--- config.mk ---
export PLATFORM = asap7
export DESIGN_NAME = qed_dup_issue
export DESIGN_NICKNAME = d
export VERILOG_FILES = /design/src/rtl/qed_dup_issue.sv
export SDC_FILE = /design/constraint.sdc
export NUM_CORES = 1
export LEC_CHECK = 0
export ABC_CLOCK_PERIOD_IN_PS = 726
export BUFFER_PORTS_ARGS = -buffer_cell BUFx3_ASAP7_75t_R
export CAP_MARGIN = 0
export CORE_UTILIZATION = 30
export CORNER = WC
export DETAILED_ROUTE_END_ITERATION = 10
export PLACE_DENSITY = 0.58
export SYNTH_ARGS = -nofsm -noshare
export SYNTH_HDL_FRONTEND = slang
export SYNTH_SLANG_ARGS = --single-unit
--- constraint.sdc ---
# times in ps, capacitances in fF
create_clock -name clk -period 726 [get_ports clk]
set_input_delay 36.3 -clock clk [delete_from_list [all_inputs] [get_ports clk]]
set_output_delay 36.3 -clock clk [all_outputs]
set_load 1 [all_outputs]
--- src/rtl/qed_dup_issue.sv ---
// QED duplicate-issue stage: passes originals to the core while buffering ALU ops,
// then replays each buffered op once with every register remapped to the upper bank.
module qed_dup_issue #(
    parameter int          DEPTH    = 8,
    parameter int          CNT_W    = 8,
    parameter logic [31:0] NOP_INST = 32'h0000007F
) (
    input  logic             clk,
    input  logic             rst_n,
    input  logic [31:0]      ifu_inst,
    input  logic             ifu_valid,
    output logic             ifu_ready,
    input  logic             exec_dup,
    input  logic             stall,
    output logic [31:0]      qed_inst,
    output logic             qed_valid,
    output logic [CNT_W-1:0] num_orig,
    output logic [CNT_W-1:0] num_dup,
    output logic             qed_ready
);

    localparam int AW = (DEPTH > 1) ? $clog2(DEPTH) : 1;
    localparam logic [6:0] OP_I = 7'b0010011;
    localparam logic [6:0] OP_R = 7'b0110011;

    typedef enum logic [1:0] {ORIG, DUP, DONE} state_t;

    state_t          state, state_nxt;
    logic [31:0]     fifo_mem [DEPTH];
    logic [AW-1:0]   wr_ptr, rd_ptr;
    logic [AW:0]     fifo_cnt;
    logic            fifo_full, fifo_empty;
    logic            accept, push, pop;
    logic [31:0]     qi_nxt;
    logic            qv_nxt;

    // Duplicates use x16-x31 so they never alias the original's architectural state.
    function automatic logic [31:0] remap(input logic [31:0] inst);
        logic [31:0] r;
        r        = inst;
        r[11:7]  = inst[11:7]  | 5'b10000;
        r[19:15] = inst[19:15] | 5'b10000;
        if (inst[6:0] == OP_R)
            r[24:20] = inst[24:20] | 5'b10000;
        return r;
    endfunction

    assign fifo_full  = (fifo_cnt == (AW+1)'(DEPTH));
    assign fifo_empty = (fifo_cnt == '0);
    assign ifu_ready  = (state == ORIG) && !exec_dup && !stall && !fifo_full;
    assign accept     = ifu_valid && ifu_ready;
    assign qed_ready  = (state == DONE) && (num_orig == num_dup) && (num_orig != '0);

    always_comb begin
        state_nxt = state;
        push      = 1'b0;
        pop       = 1'b0;
        qi_nxt    = qed_inst;
        qv_nxt    = qed_valid;
        if (!stall) begin
            qi_nxt = NOP_INST;
            qv_nxt = 1'b0;
            unique case (state)
                ORIG: begin
                    if (exec_dup) begin
                        state_nxt = DUP;
                    end else if (accept) begin
                        qi_nxt = ifu_inst;
                        qv_nxt = 1'b1;
                        push   = (ifu_inst[6:0] == OP_I) || (ifu_inst[6:0] == OP_R);
                    end
                end
                DUP: begin
                    if (fifo_empty) begin
                        state_nxt = DONE;
                    end else begin
                        pop    = 1'b1;
                        qi_nxt = remap(fifo_mem[rd_ptr]);
                        qv_nxt = 1'b1;
                    end
                end
                default: ;
            endcase
        end
    end

    always_ff @(posedge clk or negedge rst_n) begin
        if (!rst_n) begin
            state     <= ORIG;
            wr_ptr    <= '0;
            rd_ptr    <= '0;
            fifo_cnt  <= '0;
            num_orig  <= '0;
            num_dup   <= '0;
            qed_inst  <= NOP_INST;
            qed_valid <= 1'b0;
        end else begin
            state     <= state_nxt;
            qed_inst  <= qi_nxt;
            qed_valid <= qv_nxt;
            if (push) begin
                wr_ptr <= wr_ptr + AW'(1);
                if (num_orig != {CNT_W{1'b1}})
                    num_orig <= num_orig + CNT_W'(1);
            end
            if (pop) begin
                rd_ptr <= rd_ptr + AW'(1);
                if (num_dup != {CNT_W{1'b1}})
                    num_dup <= num_dup + CNT_W'(1);
            end
            unique case ({push, pop})
                2'b10:   fifo_cnt <= fifo_cnt + (AW+1)'(1);
                2'b01:   fifo_cnt <= fifo_cnt - (AW+1)'(1);
                default: ;
            endcase
        end
    end

    // Storage carries no reset; occupancy alone defines validity.
    always_ff @(posedge clk) begin
        if (push)
            fifo_mem[wr_ptr] <= ifu_inst;
    end

endmodule

==> reports/qor.txt <==
Status: finished clean
Setup_tns: 0 ps
Layout fillers: 3152
CP Data Required Time: 828 ps
WL final: 4.428 mm
Post-DR wirelength/cell: 2.253 um
Cell area after synthesis: 203.9 um^2
Multi-input logic area: 93.55 um^2
Slew @ Worst Pin: 287.7 ps
Dominant cell type by area after synthesis: DFFHQNx1
Share of layout cells above drive strength 1: 0.3741
WL M2: 1.883 mm
Vias in the first global route: 12.36k
DR vias/cell: 6.975
Top Metal Used: M5
Unrepaired setup endpoints after global routing: no
Final hold vios: 0
Worst skew pair latency: 128 ps
P&R area growth vs syn: 12.23%
H-tree levels: 1
Drt first-iter violations: 235
Lkg Pwr: 2920 nW
Wire length on M3: 2.157 mm
Clock Sinks: 301
Commonest non-fill, non-tap cell in the layout: NAND2x1
GRT Resource Usage Total: 0.06621
Sequential area share after synthesis: 0.4566
First-pass GRT wire length: 6.806 mm
CTS Buf Count: 19
CP Capture Type: flop
Final WS setup: 108.1 ps
VDD IR max: 1.363 mV
Hold_buf cts: 93
Root Buffer: BUFx8
Final setup fails: 0
Ys Warns: 1
Slew HR: 0.1009
GPL Wtd Cong: 0.5318
Site Rows: 96
FF+latch area: 93.11 um^2
Die Y: 28.07 um
Antenna viol nets, final: 0
Non-Filler Instances: 1965
Skew final: 12.66 ps
Initial Util: 0.3022
IO buf count: 87
Mapped Cells: 1531
Crit Path Max Fanout: 22
Largest net degree at the start of global routing: 85
Yosys top cell area share: 0.3432
Max-Cap Viols: 0
Synth top area cells: DFFHQNx1, NAND2x1, DFFASRHQNx1
HP Class: in -> reg
WS Path Type: reg -> reg
F_max: 1.618 GHz
Hold slack final: 3.434 ps
FF-to-FF setup slack: 108 ps
DR vias: 13.71k
Final min period: 617.9 ps
Commonest non-fill, non-tap cells in the layout: NAND2x1, DFFHQNx1, OA21x2
Postcts setup bufs: 0
Avg Inst Size Synth: 0.1332 um^2
Max Root-Sink Buffers: 3
I/O pin cnt: 88
DP HPWL: 2.682 mm
Worst-path clk slew: 24 ps
DRT Pass-1 Iters: 3
Number of remaining DRC errors: 0
Grt total ovfl: 0
Power Density: 3218 nW/um^2
Post-layout net count: 1749
Core area: 674.6 um^2
Count of cell types in the netlist: 38
CP startpoint kind: flop
Die Area: 787.9 um^2
Diode count: 0
#FFs+latches synth: 301
Final period util: 0.8511
Dpl ws: 119.7 ps
Worst EP arrival: 720 ps
M4 Wirelength: 299 um
Die width: 28.07 um
Placed cells: 1837
CTS tree: built
Fin. max-slew vios: 0
-- worst max-delay path: stages, from the launching register on --
cell,delay (ps)
DFFASRHQNx1,118
INVx3,31
OR4x1,64
OR3x2,95
OR5x2,144
BUFx6f,61
NAND2x1,27
OA21x2,35
-- cell type report --
| cell class | count | share of cell area |
|---|---|---|
| Timing Repair Buffer | 208 | 0.07404 |
| Multi-Input combinational cell | 951 | 0.4088 |
| Clock inverter | 8 | 0.003632 |
| Tap cell | 241 | 0.03071 |
| Inverter | 169 | 0.03262 |
| Tie cell | 61 | 0.01166 |
| Clock buffer | 26 | 0.03167 |
| Sequential cell | 301 | 0.4069 |
-- stage by stage --
step / cell area, um^2 / power, mW / utilization
6_report: 228.8 / 0.7364 / 0.3392
4_1_cts: 228.8 / 0.7415 / 0.3391
2_1_floorplan: 206.5 / 0.4104 / -
3_5_place_dp: 213.8 / 0.4275 / 0.3170
3_3_place_gp: 213.8 / 0.4274 / 0.3170
5_1_grt: 228.8 / 0.7559 / 0.3392
-- cell families after synthesis --
kind of cell    Yosys count  share of synthesized area
compound gates          406                     0.2129
xor+xnor                 18                    0.01430
fa+ha+maj                 1                   0.001001
buf+inv                 278                    0.08438
flops                   301                     0.4566
other cells               1                  0.0002145
simple gates            526                     0.2306
-- worst paths after layout --
path / from / end / cells after the start
max in group asynchronous: rst_n / qed_inst[22] / 5
hold reg to reg: fifo_mem[2][0] / fifo_mem[2][0] / 1
setup reg to reg: state[1] / fifo_mem[3][16] / 7
hold / removal: ifu_inst[25] / qed_inst[25] / 4
setup / recovery: state[1] / fifo_mem[3][16] / 7
min in group asynchronous: rst_n / num_dup[7] / 5
-- flip-flops by register name (all words and copies together) (netlist names) --
signal	cells
num_orig	8
qed_valid	1
wr_ptr	3
state	2
rd_ptr	3
fifo_mem	240
num_dup	8
qed_inst	32
fifo_cnt	4
-- power breakdown --
| group | switching [mW] | leakage [nW] | total [mW] | internal (mW) |
|---|---|---|---|---|
| registers | 0.00293 | 924 | 0.373 | 0.369 |
| clock network | 0.143 | 171 | 0.314 | 0.170 |
| logic | 0.0258 | 1830 | 0.0497 | 0.0221 |
| total | 0.172 | 2920 | 0.736 | 0.562 |
-- per-layer routing --
metal,GRT usage,up-vias
M7,0,-
M5,0.01097,0
M1,-,5347
M6,0,0
M4,0.01281,87
M3,0.1354,554
M2,0.1625,7718
-- synthesized netlist by cell type, drive strengths merged --
| master | count |
|---|---|
| OR3 | 65 |
| DFFASRHQN | 61 |
| AND5 | 1 |
| OA211 | 96 |
| BUF | 109 |
| OA22 | 4 |
| OAI22 | 8 |
| XNOR2 | 18 |
| AOI21 | 2 |
| OR2 | 10 |
| AO32 | 22 |
| OR4 | 9 |
| AND4 | 15 |
| FA | 1 |
| AND3 | 9 |
| NOR2 | 28 |
| AO22 | 2 |
| OA21 | 195 |
| OAI21 | 10 |
| DFFHQN | 240 |
| AO221 | 8 |
| AND2 | 64 |
| AO21 | 59 |
| INV | 169 |
| TIEHI | 1 |
| NAND2 | 315 |
| NOR3 | 2 |
| OR5 | 8 |
(Power assumes the default switching activity.)
